--- src/rtl/video_frame_wrtr_pkg.sv ---
// Shared register map, FSM state encoding and small helpers for the video frame writer.
package video_frame_wrtr_pkg;

   localparam logic [7:0] REG_CONFIG    = 8'h00;
   localparam logic [7:0] REG_STATUS    = 8'h04;
   localparam logic [7:0] REG_HRES      = 8'h08;
   localparam logic [7:0] REG_VRES      = 8'h0C;
   localparam logic [7:0] REG_FRAME_CNT = 8'h10;

   typedef enum logic [1:0] {
      ST_IDLE    = 2'd0,
      ST_ARMED   = 2'd1,
      ST_CAPTURE = 2'd2
   } state_e;

   typedef struct packed {
      logic busy;
      logic frame_done;
      logic ovrflw;
   } status_t;

   function automatic logic [15:0] sat_inc16(input logic [15:0] v);
      return (v == 16'hffff) ? v : v + 16'd1;
   endfunction

endpackage

--- src/rtl/sync_fifo.sv ---
// Single-clock show-ahead FIFO; push-to-read latency 1 cycle.
// Push while full is dropped, pop while empty is ignored; no backpressure beyond full/empty.
module sync_fifo #(
   parameter int WIDTH = 32,
   parameter int DEPTH = 16
) (
   input  logic             clk,
   input  logic             rst_n,
   input  logic             push,
   input  logic [WIDTH-1:0] push_dat,
   input  logic             pop,
   output logic [WIDTH-1:0] pop_dat,
   output logic             full,
   output logic             empty
);

   localparam int PTR_W = (DEPTH > 1) ? $clog2(DEPTH) : 1;
   localparam int CNT_W = $clog2(DEPTH + 1);

   logic [WIDTH-1:0] mem_q [DEPTH];
   logic [PTR_W-1:0] wr_ptr_q, wr_ptr_d, rd_ptr_q, rd_ptr_d;
   logic [CNT_W-1:0] cnt_q, cnt_d;
   logic             do_push, do_pop;

   function automatic logic [PTR_W-1:0] ptr_nxt(input logic [PTR_W-1:0] p);
      return (p == PTR_W'(DEPTH - 1)) ? '0 : p + PTR_W'(1);
   endfunction

   assign full    = (cnt_q == CNT_W'(DEPTH));
   assign empty   = (cnt_q == '0);
   assign do_push = push & ~full;
   assign do_pop  = pop & ~empty;
   assign pop_dat = mem_q[rd_ptr_q];

   always_comb begin
      wr_ptr_d = do_push ? ptr_nxt(wr_ptr_q) : wr_ptr_q;
      rd_ptr_d = do_pop  ? ptr_nxt(rd_ptr_q) : rd_ptr_q;
      cnt_d    = cnt_q + CNT_W'(do_push) - CNT_W'(do_pop);
   end

   always_ff @(posedge clk or negedge rst_n) begin
      if (!rst_n) begin
         wr_ptr_q <= '0;
         rd_ptr_q <= '0;
         cnt_q    <= '0;
      end else begin
         wr_ptr_q <= wr_ptr_d;
         rd_ptr_q <= rd_ptr_d;
         cnt_q    <= cnt_d;
      end
   end

   always_ff @(posedge clk) begin
      if (do_push) mem_q[wr_ptr_q] <= push_dat;
   end

endmodule

--- src/rtl/video_frame_wrtr.sv ---
// Captures registered RGB video into a pixel FIFO (2 cycles after the pin) and writes it to memory one word per handshake.
// sys_mem_wait stalls the pending write; a full FIFO drops pixels and flags ovrflw, video is never backpressured.
module video_frame_wrtr
   import video_frame_wrtr_pkg::*;
#(
   parameter int                   LB_DATA_W              = 32,
   parameter int                   LB_ADDR_W              = 8,
   parameter int                   SYS_MEM_DATA_W         = 32,
   parameter int                   SYS_MEM_ADDR_W         = 27,
   parameter int                   SYS_MEM_START_ADDR     = 0,
   parameter int                   SYS_MEM_STOP_ADDR      = 921599,
   parameter bit                   SYNC_ACTIVE_HIGH_N_LOW = 1'b0,
   parameter int                   FIFO_DEPTH             = 16,
   parameter logic [LB_DATA_W-1:0] DEFAULT_REG_VAL        = 32'hdeadbabe
) (
   input  logic                      clk,
   input  logic                      rst_n,
   input  logic                      lb_wr_en,
   input  logic                      lb_rd_en,
   input  logic [LB_ADDR_W-1:0]      lb_addr,
   input  logic [LB_DATA_W-1:0]      lb_wr_data,
   output logic                      lb_wr_valid,
   output logic                      lb_rd_valid,
   output logic [LB_DATA_W-1:0]      lb_rd_data,
   input  logic [23:0]               vid_d,
   input  logic                      vid_de,
   input  logic                      vid_hs,
   input  logic                      vid_vs,
   input  logic                      sys_mem_wait,
   output logic                      sys_mem_wren,
   output logic                      sys_mem_rden,
   output logic [SYS_MEM_ADDR_W-1:0] sys_mem_addr,
   output logic [SYS_MEM_DATA_W-1:0] sys_mem_wdata
);

   localparam logic [SYS_MEM_ADDR_W-1:0] START_A = SYS_MEM_ADDR_W'(SYS_MEM_START_ADDR);
   localparam logic [SYS_MEM_ADDR_W-1:0] STOP_A  = SYS_MEM_ADDR_W'(SYS_MEM_STOP_ADDR);

   logic [23:0]               vid_d_q;
   logic                      vid_de_q, vid_vs_q, vs_prev_q, de_prev_q;
   state_e                    state_q, state_d;
   logic                      cap_en_q, cap_en_d, single_shot_q, single_shot_d;
   logic                      ovf_q, ovf_d, frame_done_q, frame_done_d;
   logic                      reload_q, reload_d, wren_q, wren_d;
   logic [SYS_MEM_ADDR_W-1:0] addr_q, addr_d;
   logic [SYS_MEM_DATA_W-1:0] wdata_q, wdata_d;
   logic [15:0]               hcnt_q, hcnt_d, hres_q, hres_d, vcnt_q, vcnt_d;
   logic [15:0]               vres_q, vres_d, frame_cnt_q, frame_cnt_d;
   logic                      wr_vld_q, rd_vld_q;
   logic [LB_DATA_W-1:0]      rd_dat_q, rd_dat_d;

   logic        vs_edge, cfg_wr, sts_wr, push, load, wr_done, busy, frame_end;
   logic        fifo_full, fifo_empty;
   logic [31:0] fifo_dout;
   status_t     sts_rd;
   logic        unused_ok;

   assign unused_ok = ^{vid_hs, lb_wr_data[LB_DATA_W-1:2]};

   assign vs_edge = SYNC_ACTIVE_HIGH_N_LOW ? (vid_vs_q & ~vs_prev_q) : (~vid_vs_q & vs_prev_q);
   assign cfg_wr  = lb_wr_en && (lb_addr == LB_ADDR_W'(REG_CONFIG));
   assign sts_wr  = lb_wr_en && (lb_addr == LB_ADDR_W'(REG_STATUS));
   assign push    = (state_q == ST_CAPTURE) && vid_de_q;
   assign wr_done = wren_q & ~sys_mem_wait;
   // The pending write holds one popped word, so the FIFO refills while memory stalls.
   assign load    = ~fifo_empty & (~wren_q | ~sys_mem_wait);
   assign busy    = (state_q != ST_IDLE) | ~fifo_empty;
   assign sts_rd  = '{busy: busy, frame_done: frame_done_q, ovrflw: ovf_q};

   sync_fifo #(.WIDTH(32), .DEPTH(FIFO_DEPTH)) u_fifo (
      .clk      (clk),
      .rst_n    (rst_n),
      .push     (push),
      .push_dat ({8'h00, vid_d_q}),
      .pop      (load),
      .pop_dat  (fifo_dout),
      .full     (fifo_full),
      .empty    (fifo_empty)
   );

   always_comb begin
      state_d       = state_q;
      cap_en_d      = cap_en_q;
      single_shot_d = single_shot_q;
      ovf_d         = ovf_q;
      frame_done_d  = frame_done_q;
      reload_d      = reload_q;
      wren_d        = wren_q;
      addr_d        = addr_q;
      wdata_d       = wdata_q;
      hcnt_d        = hcnt_q;
      hres_d        = hres_q;
      vcnt_d        = vcnt_q;
      vres_d        = vres_q;
      frame_cnt_d   = frame_cnt_q;
      frame_end     = 1'b0;
      rd_dat_d      = '0;

      if (cfg_wr) begin
         cap_en_d      = lb_wr_data[0];
         single_shot_d = lb_wr_data[1];
      end

      case (state_q)
         ST_IDLE:    if (cap_en_q) state_d = ST_ARMED;
         ST_ARMED: begin
            if (!cap_en_q) state_d = ST_IDLE;
            else if (vs_edge) begin
               state_d  = ST_CAPTURE;
               reload_d = 1'b1;
            end
         end
         ST_CAPTURE: begin
            if (vs_edge) begin
               frame_end = 1'b1;
               if (single_shot_q || !cap_en_q) begin
                  state_d = ST_IDLE;
                  if (single_shot_q) cap_en_d = 1'b0;
               end else begin
                  state_d = ST_ARMED;
               end
            end
         end
         default:    state_d = ST_IDLE;
      endcase

      if (sts_wr && lb_wr_data[0]) ovf_d = 1'b0;
      if (push && fifo_full)       ovf_d = 1'b1;
      if (sts_wr && lb_wr_data[1]) frame_done_d = 1'b0;
      if (frame_end) begin
         frame_done_d = 1'b1;
         frame_cnt_d  = frame_cnt_q + 16'd1;
      end

      if (vid_de_q) hcnt_d = de_prev_q ? sat_inc16(hcnt_q) : 16'd1;
      if (de_prev_q && !vid_de_q) hres_d = hcnt_q;
      if (vid_de_q && !de_prev_q) vcnt_d = sat_inc16(vcnt_q);
      if (vs_edge) begin
         vres_d = vcnt_q;
         vcnt_d = 16'd0;
      end

      // Address reload waits until the previous frame has fully drained.
      if (wr_done) addr_d = (addr_q == STOP_A) ? START_A : addr_q + SYS_MEM_ADDR_W'(1);
      else if (reload_q && fifo_empty && !wren_q) begin
         addr_d   = START_A;
         reload_d = 1'b0;
      end
      if (load) begin
         wren_d  = 1'b1;
         wdata_d = SYS_MEM_DATA_W'(fifo_dout);
      end else if (wr_done) begin
         wren_d  = 1'b0;
      end

      if (lb_rd_en) begin
         case (lb_addr)
            LB_ADDR_W'(REG_CONFIG):    rd_dat_d = LB_DATA_W'({single_shot_q, cap_en_q});
            LB_ADDR_W'(REG_STATUS):    rd_dat_d = LB_DATA_W'(sts_rd);
            LB_ADDR_W'(REG_HRES):      rd_dat_d = LB_DATA_W'(hres_q);
            LB_ADDR_W'(REG_VRES):      rd_dat_d = LB_DATA_W'(vres_q);
            LB_ADDR_W'(REG_FRAME_CNT): rd_dat_d = LB_DATA_W'(frame_cnt_q);
            default:                   rd_dat_d = DEFAULT_REG_VAL;
         endcase
      end
   end

   always_ff @(posedge clk or negedge rst_n) begin
      if (!rst_n) begin
         vid_d_q       <= '0;
         vid_de_q      <= 1'b0;
         vid_vs_q      <= 1'b0;
         vs_prev_q     <= 1'b0;
         de_prev_q     <= 1'b0;
         state_q       <= ST_IDLE;
         cap_en_q      <= 1'b0;
         single_shot_q <= 1'b0;
         ovf_q         <= 1'b0;
         frame_done_q  <= 1'b0;
         reload_q      <= 1'b0;
         wren_q        <= 1'b0;
         addr_q        <= '0;
         wdata_q       <= '0;
         hcnt_q        <= '0;
         hres_q        <= '0;
         vcnt_q        <= '0;
         vres_q        <= '0;
         frame_cnt_q   <= '0;
         wr_vld_q      <= 1'b0;
         rd_vld_q      <= 1'b0;
         rd_dat_q      <= '0;
      end else begin
         vid_d_q       <= vid_d;
         vid_de_q      <= vid_de;
         vid_vs_q      <= vid_vs;
         vs_prev_q     <= vid_vs_q;
         de_prev_q     <= vid_de_q;
         state_q       <= state_d;
         cap_en_q      <= cap_en_d;
         single_shot_q <= single_shot_d;
         ovf_q         <= ovf_d;
         frame_done_q  <= frame_done_d;
         reload_q      <= reload_d;
         wren_q        <= wren_d;
         addr_q        <= addr_d;
         wdata_q       <= wdata_d;
         hcnt_q        <= hcnt_d;
         hres_q        <= hres_d;
         vcnt_q        <= vcnt_d;
         vres_q        <= vres_d;
         frame_cnt_q   <= frame_cnt_d;
         wr_vld_q      <= lb_wr_en;
         rd_vld_q      <= lb_rd_en;
         rd_dat_q      <= rd_dat_d;
      end
   end

   assign lb_wr_valid   = wr_vld_q;
   assign lb_rd_valid   = rd_vld_q;
   assign lb_rd_data    = rd_dat_q;
   assign sys_mem_wren  = wren_q;
   assign sys_mem_rden  = 1'b0;
   assign sys_mem_addr  = addr_q;
   assign sys_mem_wdata = wdata_q;

endmodule

--- config.mk ---
export PLATFORM = ihp-sg13g2
export DESIGN_NAME = video_frame_wrtr
export DESIGN_NICKNAME = d
export VERILOG_FILES = /design/src/rtl/video_frame_wrtr_pkg.sv /design/src/rtl/sync_fifo.sv /design/src/rtl/video_frame_wrtr.sv
export SDC_FILE = /design/constraint.sdc
export NUM_CORES = 1
export LEC_CHECK = 0
export BUFFER_PORTS_ARGS = -buffer_cell sg13g2_buf_4
export CAP_MARGIN = 20
export CORE_MARGIN = 20
export CORE_UTILIZATION = 65
export CTS_BUF_LIST = sg13g2_buf_8
export DETAILED_ROUTE_END_ITERATION = 7
export PLACE_DENSITY = 0.9
export SLEW_MARGIN = 15
export SYNTH_ARGS = -nofsm -noshare
export SYNTH_HDL_FRONTEND = slang
export SYNTH_SLANG_ARGS = --single-unit
--- constraint.sdc ---
create_clock -name clk -period 3.9 [get_ports clk]
set_clock_uncertainty 0.05 [all_clocks]
set_input_delay 0.39 -clock clk [delete_from_list [all_inputs] [get_ports clk]]
set_output_delay 0.39 -clock clk [all_outputs]
set_load 0.02 [all_outputs]
==> results of run 1 <==
[through the flow]
step | util [%] | hold WS (ns) | cell area, µm²
floorplan | - | 0.151 | 52700
finish | 73.2 | 0.0702 | 55100
global placement | 70.1 | 0.177 | 52800
global route | 73.2 | 0.0137 | 55100
detailed placement | 70.1 | 0.166 | 52800
CTS | 73.2 | 0.0317 | 55100
[power by group through the flow]
stage | clock network (mW) | logic [mW] | registers [mW]
5_1_grt | 3.49 | 2.50 | 8.47
6_report | 3.29 | 2.39 | 8.45
3_3_place_gp | 0 | 2.34 | 8.52
4_1_cts | 3.30 | 2.38 | 8.45
2_1_floorplan | 0 | 1.99 | 8.47
3_5_place_dp | 0 | 2.38 | 8.53
[flip-flops by register name, summed over array words and instances, names as in the netlist, 2 cells and up]
name             cells
sys_mem_wdata       24
vcnt_q              16
hres_q              16
u_fifo.rd_ptr_q      4
u_fifo.mem_q       384
hcnt_q              16
frame_cnt_q         16
u_fifo.cnt_q         5
vres_q              16
sys_mem_addr        27
vid_d_q             24
u_fifo.wr_ptr_q      4
lb_rd_data          17
state_q              2
[worst max-delay path, cell delays in order, from the launching register on]
cell and delay, ns:
dfrbpq_1 0.29, nand3b_1 0.27, a21oi_2 0.26, and3_1 0.22
nand3_1 0.52, buf_1 0.33, buf_1 0.26, mux2_1 0.19
[cell type report]
cell class	instances	area, µm²	share of cell area [%]
Inverter	34	185	0.336
Sequential cell	583	28600	51.9
Multi-Input combinational cell	1111	17900	32.4
Timing Repair Buffer	331	3280	5.96
Tie cell	398	2890	5.25
Clock inverter	1	5.44	0.00989
Clock buffer	97	2290	4.16
[final timing paths]
path	end	slack [ns]	cells after the start
setup reg to reg	u_fifo.mem_q[14][2]$_DFFE_PP_	1.39	7
hold reg to reg	vs_prev_q$_DFF_PN0_	0.19	0
min in group asynchronous	vid_d_q[6]$_DFF_PN0_	0.29	1
max in group asynchronous	sys_mem_addr[4]$_DFFE_PN0P_	2.51	5
hold / removal	vid_d_q[5]$_DFF_PN0_	0.07	1
setup / recovery	u_fifo.mem_q[14][2]$_DFFE_PP_	1.39	7
[kinds of logic after synthesis]
| group | synth area share, % |
|---|---|
| buf+inv | 6.88 |
| flops | 57.3 |
| xor+xnor | 1.14 |
| other cells | 0.0291 |
| compound gates | 3.18 |
| mux | 24.8 |
| simple gates | 6.70 |
[layout by cell type (no fill, tap or decap), drive strengths merged]
cell type | netlist | final
a21o | 5 | 5
a21oi | 63 | 63
a221oi | 13 | 13
a22oi | 8 | 8
and2 | 23 | 23
and3 | 14 | 14
and4 | 12 | 12
buf | 292 | 428
dfrbpq | 583 | 583
inv | 34 | 35
mux2 | 446 | 446
mux4 | 112 | 112
nand2 | 56 | 56
nand2b | 6 | 6
nand3 | 54 | 54
nand3b | 6 | 6
nand4 | 31 | 31
nor2 | 51 | 51
nor2b | 46 | 46
nor3 | 24 | 24
nor4 | 15 | 15
o21ai | 74 | 74
or2 | 5 | 5
or3 | 1 | 1
or4 | 7 | 7
tiehi | 1 | 384
tielo | 1 | 14
xnor2 | 24 | 24
xor2 | 15 | 15
[layer usage]
metal   global-route usage, %  up-vias  wire (µm)
Metal1                      -     8418          -
Metal2                   28.4     8054      46600
Metal3                   16.1      529      35300
Metal4                  0.302        2       3280
Metal5                      0        -          1
==> summary.txt, run 1 <==
Worst setup path
  • Critical path fanouts, max: 8
  • Crit path from: vid_de_q$_DFF_PN0_
  • Critical Path Source Type: register
  • WS Path Type: register to register
  • Worst endpoint required time: 4.08 ns
  • CP Capture Type: register
  • R2r startpoint: vid_de_q$_DFF_PN0_
  • Worst Path Arrival: ~2.7 ns

Global routing
  • Global-route wire length before repair: 131000 µm
  • Overflow after GRT: 0
  • Total global-route track usage: approximately 11%
  • Number of global-route vias before repair: 17449
  • Largest net degree at the start of global routing: 17
  • Initial antenna violation count: 0

Timing
  • Worst Tran Pin Value: 0.892 ns
  • Max-fanout violation count: 1
  • Final Setup Violations: 0
  • RSZ-0062 raised after global routing: false
  • Max_slew headroom: 64.4%
  • Max Fclk: 0.398 GHz
  • Final hold vios: 0
  • Min Clock Period, post-route: around 2.5 ns
  • Slack of the critical path: 1.39 ns
  • Setup Total Neg Slack: 0 ns
  • Final period utilization: 64.4%
  • Fin. max-slew vios: 0

Synthesis
  • Mapped cell area: roughly 50000 µm²
  • Flip-flop and latch count after synthesis: 583
  • Dominant synthesized flop cell: dfrbpq_1
  • Synth area leaders: dfrbpq_1 (57%), mux2_1 (16%), mux4_1 (8.6%)
  • Top-area cell type share of the netlist area: 57.3%
  • Cell count after synthesis: between 2000 and 2500
  • Yosys cell types: 39
  • Synth area leader: dfrbpq_1
  • Count leader, synth: dfrbpq_1
  • Post-synth top cells: dfrbpq_1 (583), mux2_1 (446), buf_1 (154)
  • Sequential element share of the synthesized area: 57.3%
  • Syn Area/Cell: 24.7 µm²
  • Count of warnings emitted by yosys: 2

Route
  • Total Wirelength: 85300 µm
  • DR vias: approximately 17000
  • Antenna-violating nets left: 0
  • DRC Markers: 0
  • Drt wl/cell: 33.4 µm
  • Via/cell ratio: around 6.7
  • Drt first-iter violations: ~1100
  • Pre-antenna DRT Iters: 5

Run status
  • Status: complete, but fails checks
  • Violated checks: fanout limit

Finish
  • Fraction of layout cells with a size suffix above 1: 9.04%
  • FILL cells: roughly 2800
  • Synth-to-Final Area Change: 10.4%
  • Fin nets: 2621
  • Post-Layout Cell Count: 2555
  • Inserted Diodes: 0

Die
  • Die area: roughly 100000 µm²
  • I/O pin total: 167
  • Die Span X: 317 µm
  • Tap cells: 0
  • Die height: 317 µm
  • Initial Util: 66.3%
  • Core area: 75200 µm²
  • Row cnt: 72

Clocking
  • CTS Buffer Depth: 3
  • Clock root buffer: buf_8
  • Worst-path clk slew: 0.03 ns
  • Worst-Skew Late Latency: 0.35 ns
  • CTS Hold Bufs: 0
  • Post-CTS resize count: 0
  • H-tree depth: 4
  • TritonCTS buffer count: 90
  • TritonCTS clock tree: done
  • Sink Count: 583
  • Setup bufs post-CTS: 0

Pwr
  • Power Density: ~260 nW/µm²
  • Worst vdd ir: 9810 µV
  • Psw: 2.52 mW
  • Clock power frac: 23.3%
  • P_int: 11.6 mW
  • Leakage power: 1650 nW
  • Comb power frac: between 15 and 20%
  • Sequential power share: between 50% and 60%
  • Final Total Pwr: 14.1 mW
  • Switching Fraction: about 18%

Hold path
  • Hold Path Class: input pin to register
  • Min-delay src: vid_d[5]

Placement
  • GPL Wtd Cong: 0.538
  • Placed Cells: between 2000 and 2500
  • Setup Slack @ Placement: 1.44 ns
  • DP HPWL: 61900 µm
  • PortBufs: 121

Job
  • MaxCap Viol Count: 0
(Power assumes the default switching activity.)
==> run 2, diff against run 1 <==
CORE_UTILIZATION = 55   (was 65)
PLACE_DENSITY = 0.81   (was 0.9)
clock period = 2.15 ns   (was 3.9 ns; I/O delays follow)
==> summary.txt, run 2 (synthesized netlist as in run 1, its figures left out) <==
Run status
  • Status: complete, but fails checks (unchanged)
  • Violated checks: fanout limit (unchanged)

Timing
  • Max Fclk: 0.511 GHz (was 0.398 GHz)
  • Worst Tran Pin Value: 0.559 ns (was 0.892 ns)
  • Setup Total Neg Slack: 0 ns (unchanged)
  • Max_slew headroom: 77.7% (was 64.4%)
  • Min Clock Period, post-route: 1.96 ns (was 2.51 ns)
  • Final Setup Violations: 0 (unchanged)
  • Max-fanout violation count: 1 (unchanged)
  • Fin. max-slew vios: 0 (unchanged)
  • Final period utilization: 91.0% (was 64.4%)
  • RSZ-0062 raised after global routing: false (unchanged)
  • Final hold vios: 0 (unchanged)

Placement
  • DP HPWL: 61200 µm (was 61900 µm)
  • Placed Cells: 2485 (was 2457)
  • GPL Wtd Cong: 0.517 (was 0.538)
  • PortBufs: 121 (unchanged)

Clocking
  • Worst-path clk slew: 0.03 ns (about the same)
  • Setup bufs post-CTS: 0 (unchanged)
  • TritonCTS clock tree: done (unchanged)
  • CTS Buffer Depth: 3 (unchanged)
  • H-tree depth: 4 (unchanged)
  • TritonCTS buffer count: 90 (unchanged)
  • Worst-Skew Late Latency: 0.37 ns (was 0.35 ns)
  • Sink Count: 583 (unchanged)
  • Clock root buffer: buf_8 (unchanged)

Die
  • I/O pin total: 167 (unchanged)
  • Row cnt: 78 (was 72)
  • Die Span X: 341 µm (was 317 µm)
  • Die area: 116000 µm² (was 100000 µm²)
  • Core area: 88600 µm² (was 75200 µm²)
  • Tap cells: 0 (unchanged)
  • Initial Util: 56.3% (was 66.3%)
  • Die height: 341 µm (was 317 µm)

Route
  • Antenna-violating nets left: 0 (unchanged)
  • WL Metal2: 44800 µm (was 46600 µm)
  • DR WL Metal3: 36500 µm (was 35300 µm)
  • Metal4 wire len: 1850 µm (was 3280 µm)
  • Pre-antenna DRT Iters: 4 (was 5)
  • Total Wirelength: 83100 µm (was 85300 µm)
  • Drt wl/cell: 31.8 µm (was 33.4 µm)
  • Drt first-iter violations: 882 (was 1108)
  • DRC Markers: 0 (unchanged)
  • DR vias: 16627 (was 17003)
  • Via/cell ratio: 6.36 (was 6.65)

Job
  • MaxCap Viol Count: 0 (unchanged)

Global routing
  • Total global-route track usage: 9.27% (was 10.9%)
  • Initial antenna violation count: 0 (unchanged)
  • Number of global-route vias before repair: 17462 (was 17449)
  • Global-route wire length before repair: 128000 µm (was 131000 µm)
  • Largest net degree at the start of global routing: 17 (unchanged)
  • Overflow after GRT: 0 (unchanged)

Pwr
  • P_int: 21.1 mW (was 11.6 mW)
  • Psw: 4.52 mW (was 2.52 mW)
  • Switching Fraction: 17.6% (was 17.8%)
  • Worst vdd ir: 6300 µV (was 9810 µV)
  • Comb power frac: 17.1% (was 16.9%)
  • Sequential power share: 59.7% (was 59.8%)
  • Clock power frac: 23.2% (was 23.3%)
  • Power Density: 459 nW/µm² (was 257 nW/µm²)
  • Final Total Pwr: 25.7 mW (was 14.1 mW)
  • Leakage power: 2420 nW (was 1650 nW)

Hold path
  • Min-Delay Path Depth: 4 (was 1)
  • Min-delay src: lb_addr[4] (was vid_d[5])
  • WHS Endpoint: lb_rd_data[1]$_DFF_PN0_ (was vid_d_q[5]$_DFF_PN0_)
  • Hold Path Class: input pin to register (unchanged)

Worst setup path
  • Worst r2r path cells: 5 (was 7)
  • Worst Path Arrival: 2.16 ns (was 2.70 ns)
  • WS Path Type: register to register (unchanged)
  • R2R setup slack: 0.19 ns (was 1.39 ns)
  • CP Capture Type: register (unchanged)
  • R2r endpoint: u_fifo.mem_q[2][8]$_DFFE_PP_ (was u_fifo.mem_q[14][2]$_DFFE_PP_)
  • Critical path fanouts, max: 8 (unchanged)
  • R2r startpoint: state_q[0]$_DFFE_PN0P_ (was vid_de_q$_DFF_PN0_)
  • Worst endpoint required time: 2.35 ns (was 4.08 ns)
  • Critical Path Source Type: register (unchanged)

Finish
  • Commonest cells after routing, fill and taps aside: dfrbpq_1 (583), mux2_1 (446), tiehi (384) (unchanged)
  • Commonest non-fill, non-tap cell in the layout: dfrbpq_1 (unchanged)
  • Most flop-heavy register: u_fifo.mem_q (unchanged)
  • Synth-to-Final Area Change: 12.1% (was 10.4%)
  • Max reg flops: 384 (unchanged)
  • Inserted Diodes: 0 (unchanged)
  • Fraction of layout cells with a size suffix above 1: 10.0% (was 9.04%)
  • Fin nets: 2680 (was 2621)
  • Post-Layout Cell Count: 2614 (was 2555)
run 2: cell count changes in the layout (fill, tap and decap cells not counted), sizes merged:
cell,delta
buf,+28
dlygate4sd3,+31
run 2: timing repair:
action / in CTS / in global routing
endpoints found under the setup margin: 0 / 0
hold buffers: 31 / 0
hold endpoints to repair: 34 / 0
gates resized for setup: 0 / 0
run 2: how the worst max path moves through the flow:
stage	from	end	slack [ns]	cells past startpoint
2_1_floorplan	state_q[0]$_DFFE_PN0P_	u_fifo.mem_q[15][10]$_DFFE_PP_	0.76	11
3_3_place_gp	state_q[1]$_DFFE_PN0P_	u_fifo.mem_q[3][12]$_DFFE_PP_	0.28	6
3_5_place_dp	state_q[0]$_DFFE_PN0P_	u_fifo.mem_q[7][9]$_DFFE_PP_	0.22	6
4_1_cts	state_q[1]$_DFFE_PN0P_	u_fifo.mem_q[2][8]$_DFFE_PP_	0.21	5
5_1_grt	state_q[0]$_DFFE_PN0P_	u_fifo.mem_q[2][11]$_DFFE_PP_	0.09	5
6_report	state_q[0]$_DFFE_PN0P_	u_fifo.mem_q[2][8]$_DFFE_PP_	0.19	5
run 2: final cells by class:
cell class / instances / area [µm²]
Clock buffer: 97 / 2290
Clock inverter: 1 / 5.44
Fill cell: 3974 / 32700
Inverter: 34 / 185
Multi-Input combinational cell: 1111 / 17900
Sequential cell: 583 / 28600
Tie cell: 398 / 2890
Timing Repair Buffer: 390 / 4110
run 2: metrics by stage:
stage	hold slack (ns)	utilization [%]	worst slack (ns)	instance area (µm²)
global placement	0.186	59.9	0.284	53100
detailed placement	0.175	59.9	0.224	53100
floorplan	0.151	-	0.759	52700
CTS	0.0818	63.1	0.205	55900
finish	0.130	63.1	0.193	55900
global route	0.0897	63.1	0.0902	55900
run 2: power groups by stage:
stage / combinational, mW / clock, mW / sequential [mW]
2_1_floorplan: 3.62 / 0 / 15.4
3_3_place_gp: 4.29 / 0 / 15.5
3_5_place_dp: 4.33 / 0 / 15.5
4_1_cts: 4.38 / 6.02 / 15.3
5_1_grt: 4.58 / 6.42 / 15.4
6_report: 4.38 / 5.96 / 15.3
run 2: routing by layer:
metal   vias to the layer above  part of all wire, %  GRT usage (%)
Metal1                     8531                    -              -
Metal4                        0                  2.2         0.0580
Metal3                      305                   44           14.4
Metal5                        -                    0              0
Metal2                     7791                   54           23.5
run 2: worst max-delay path, stage by stage, from the launching register on:
cell	delay, ns
dfrbpq_1	0.20
nand3b_1	0.24
a21oi_2	0.27
nand4_1	0.54
buf_1	0.34
mux2_1	0.19
==> run 3, diff against run 2 <==
CORE_UTILIZATION = 35   (was 55)
PLACE_DENSITY = 0.56   (was 0.81)
==> summary.txt, run 3 (synthesized netlist as in run 1, its figures left out) <==
Pwr
  • Psw: 4.68 mW (was 4.52 mW)
  • Power Density: 461 nW/µm² (was 459 nW/µm²)
  • Comb power frac: 17.2% (was 17.1%)
  • Leakage power: 5660 nW (was 2420 nW)
  • Sequential power share: 59.4% (was 59.7%)
  • Clock power frac: 23.4% (was 23.2%)
  • P_int: 21.2 mW (was 21.1 mW)
  • Worst vdd ir: 4720 µV (was 6300 µV)
  • Switching Fraction: 18.1% (was 17.6%)

Die
  • Die Span X: 417 µm (was 341 µm)
  • Tap cells: 0 (unchanged)
  • Core area: 141000 µm² (was 88600 µm²)
  • Die height: 417 µm (was 341 µm)
  • Row cnt: 99 (was 78)
  • I/O pin total: 167 (unchanged)
  • Die area: 174000 µm² (was 116000 µm²)
  • Initial Util: 35.3% (was 56.3%)

Finish
  • Most flop-heavy register: u_fifo.mem_q (unchanged)
  • Post-Layout Cell Count: 2630 (was 2614)
  • FILL cells: 8286 (was 3974)
  • Multi-input gate area: 17900 µm² (about the same)
  • Fraction of layout cells with a size suffix above 1: 10.7% (was 10.0%)
  • FF/Latch Area: 28600 µm² (unchanged)
  • Synth-to-Final Area Change: 12.6% (was 12.1%)
  • Commonest non-fill, non-tap cell in the layout: dfrbpq_1 (unchanged)
  • Commonest cells after routing, fill and taps aside: dfrbpq_1 (583), mux2_1 (446), tiehi (384) (unchanged)
  • Max reg flops: 384 (unchanged)
  • Fin nets: 2690 (was 2680)

Placement
  • DP HPWL: 65300 µm (was 61200 µm)
  • PortBufs: 121 (unchanged)
  • Placed Cells: 2494 (was 2485)
  • GPL Wtd Cong: 0.464 (was 0.517)

Worst setup path
  • Critical Path Source Type: register (unchanged)
  • Worst endpoint required time: 2.36 ns (was 2.35 ns)
  • Slowest CP cell: nand2_1 (was nand4_1)
  • Worst Path Arrival: 2.11 ns (was 2.16 ns)
  • CP Capture Type: register (unchanged)
  • Crit path buffers/inverters: 1 (unchanged)
  • CP delay by family, top: simple AND/OR/NAND/NOR gates (unchanged)
  • CP max stage delay: 0.33 ns (was 0.54 ns)
  • Crit path cell chain: nand3b_1 -> a21oi_2 -> and3_2 -> nand2_1 -> buf_2 -> mux2_1 (was nand3b_1 -> a21oi_2 -> nand4_1 -> buf_1 -> mux2_1)
  • Critical path fanouts, max: 8 (unchanged)
  • WS Path Type: register to register (unchanged)

Clocking
  • TritonCTS buffer count: 91 (was 90)
  • Worst-path clk slew: 0.03 ns (about the same)
  • H-tree depth: 4 (unchanged)
  • Worst-Skew Late Latency: 0.38 ns (was 0.37 ns)
  • CTS Buffer Depth: 3 (unchanged)
  • Sink Count: 583 (unchanged)
  • Clock root buffer: buf_8 (unchanged)
  • TritonCTS clock tree: done (unchanged)
  • Setup bufs post-CTS: 0 (unchanged)

Timing
  • Max_slew headroom: 81.6% (was 77.7%)
  • Final period utilization: 88.5% (was 91.0%)
  • Final Setup Violations: 0 (unchanged)
  • Min Clock Period, post-route: 1.90 ns (was 1.96 ns)
  • Final hold vios: 0 (unchanged)
  • Fin. max-slew vios: 0 (unchanged)
  • Setup Total Neg Slack: 0 ns (unchanged)
  • Max-fanout violation count: 2 (was 1)
  • Worst Tran Pin Value: 0.462 ns (was 0.559 ns)
  • RSZ-0062 raised after global routing: false (unchanged)
  • Max Fclk: 0.525 GHz (was 0.511 GHz)

Hold path
  • Hold Path Class: input pin to register (unchanged)

Route
  • Via/cell ratio: 6.13 (was 6.36)
  • Drt wl/cell: 33.6 µm (was 31.8 µm)
  • Pre-antenna DRT Iters: 5 (was 4)
  • Drt first-iter violations: 595 (was 882)
  • Total Wirelength: 88200 µm (was 83100 µm)
  • DR vias: 16133 (was 16627)
  • Antenna-violating nets left: 0 (unchanged)
  • DRC Markers: 0 (unchanged)

Job
  • MaxCap Viol Count: 0 (unchanged)

Global routing
  • Total global-route track usage: 6.59% (was 9.27%)
  • Number of global-route vias before repair: 17812 (was 17462)
  • Largest net degree at the start of global routing: 17 (unchanged)
  • Overflow after GRT: 0 (unchanged)
  • Initial antenna violation count: 0 (unchanged)
  • Global-route wire length before repair: 134000 µm (was 128000 µm)

Run status
  • Status: complete, but fails checks (unchanged)
  • Violated checks: fanout limit (unchanged)
==> run 3: cell type report <==
class,count,area share [%]
flip-flops and latches,583,50.9
repair buffers,399,7.66
tie cells,398,5.15
clock buffers,97,4.08
diodes,5,0.0485
clock inverters,3,0.0549
inverters,34,0.330
multi-input cells,1111,31.8
==> run 3: path summary, 6_finish.rpt <==
kind,end,slack (ns),startpoint,cells past startpoint
worst max-delay path,u_fifo.mem_q[11][13]$_DFFE_PP_,0.25,vid_de_q$_DFF_PN0_,6
worst min-delay path,lb_rd_data[1]$_DFF_PN0_,0.11,lb_addr[4],4
worst max register to register,u_fifo.mem_q[11][13]$_DFFE_PP_,0.25,vid_de_q$_DFF_PN0_,6
worst min register to register,vs_prev_q$_DFF_PN0_,0.20,vid_vs_q$_DFF_PN0_,0
max in group asynchronous,sys_mem_addr[9]$_DFFE_PN0P_,1.25,rst_n,4
min in group asynchronous,hres_q[1]$_DFFE_PN0P_,0.18,rst_n,2
==> run 3: power groups by stage <==
stage / Combinational (mW) / Sequential [mW] / Clock [mW]
2_1_floorplan: 3.62 / 15.4 / 0
3_3_place_gp: 4.43 / 15.5 / 0
3_5_place_dp: 4.45 / 15.5 / 0
4_1_cts: 4.49 / 15.4 / 6.19
5_1_grt: 4.69 / 15.4 / 6.59
6_report: 4.44 / 15.4 / 6.06
==> run 3: worst min-delay path: cells and delay by family <==
family        cells  cell delay, ns
buf+inv           1            0.07
simple gates      3            0.19
==> run 3: per-stage QoR <==
stage / cell area (µm²) / setup WS [ns] / utilization [%] / hold slack, ns / total power, mW
after floorplan: 52700 / 0.759 / - / 0.151 / 19.0
after global placement: 53300 / 0.185 / 37.7 / 0.186 / 19.9
after detailed placement: 53300 / 0.145 / 37.7 / 0.189 / 20.0
after CTS: 56100 / 0.122 / 39.7 / 0.0425 / 26.0
after global routing: 56100 / 0.0575 / 39.7 / 0.0357 / 26.7
final: 56100 / 0.247 / 39.8 / 0.112 / 25.9
==> run 3: per-layer routing <==
layer	vias to the layer above	GRT usage [%]	routed length (µm)
Metal5	-	0	22
Metal4	2	0	751
Metal3	117	11.0	40700
Metal2	7488	15.7	46800
Metal1	8526	-	-
==> run 3: repair_timing <==
item | 4_1_cts | 5_1_grt
hold endpoints to repair | 35 | 0
hold buffers | 31 | 0
setup endpoints to repair | 0 | 3
resized for setup | 0 | 1
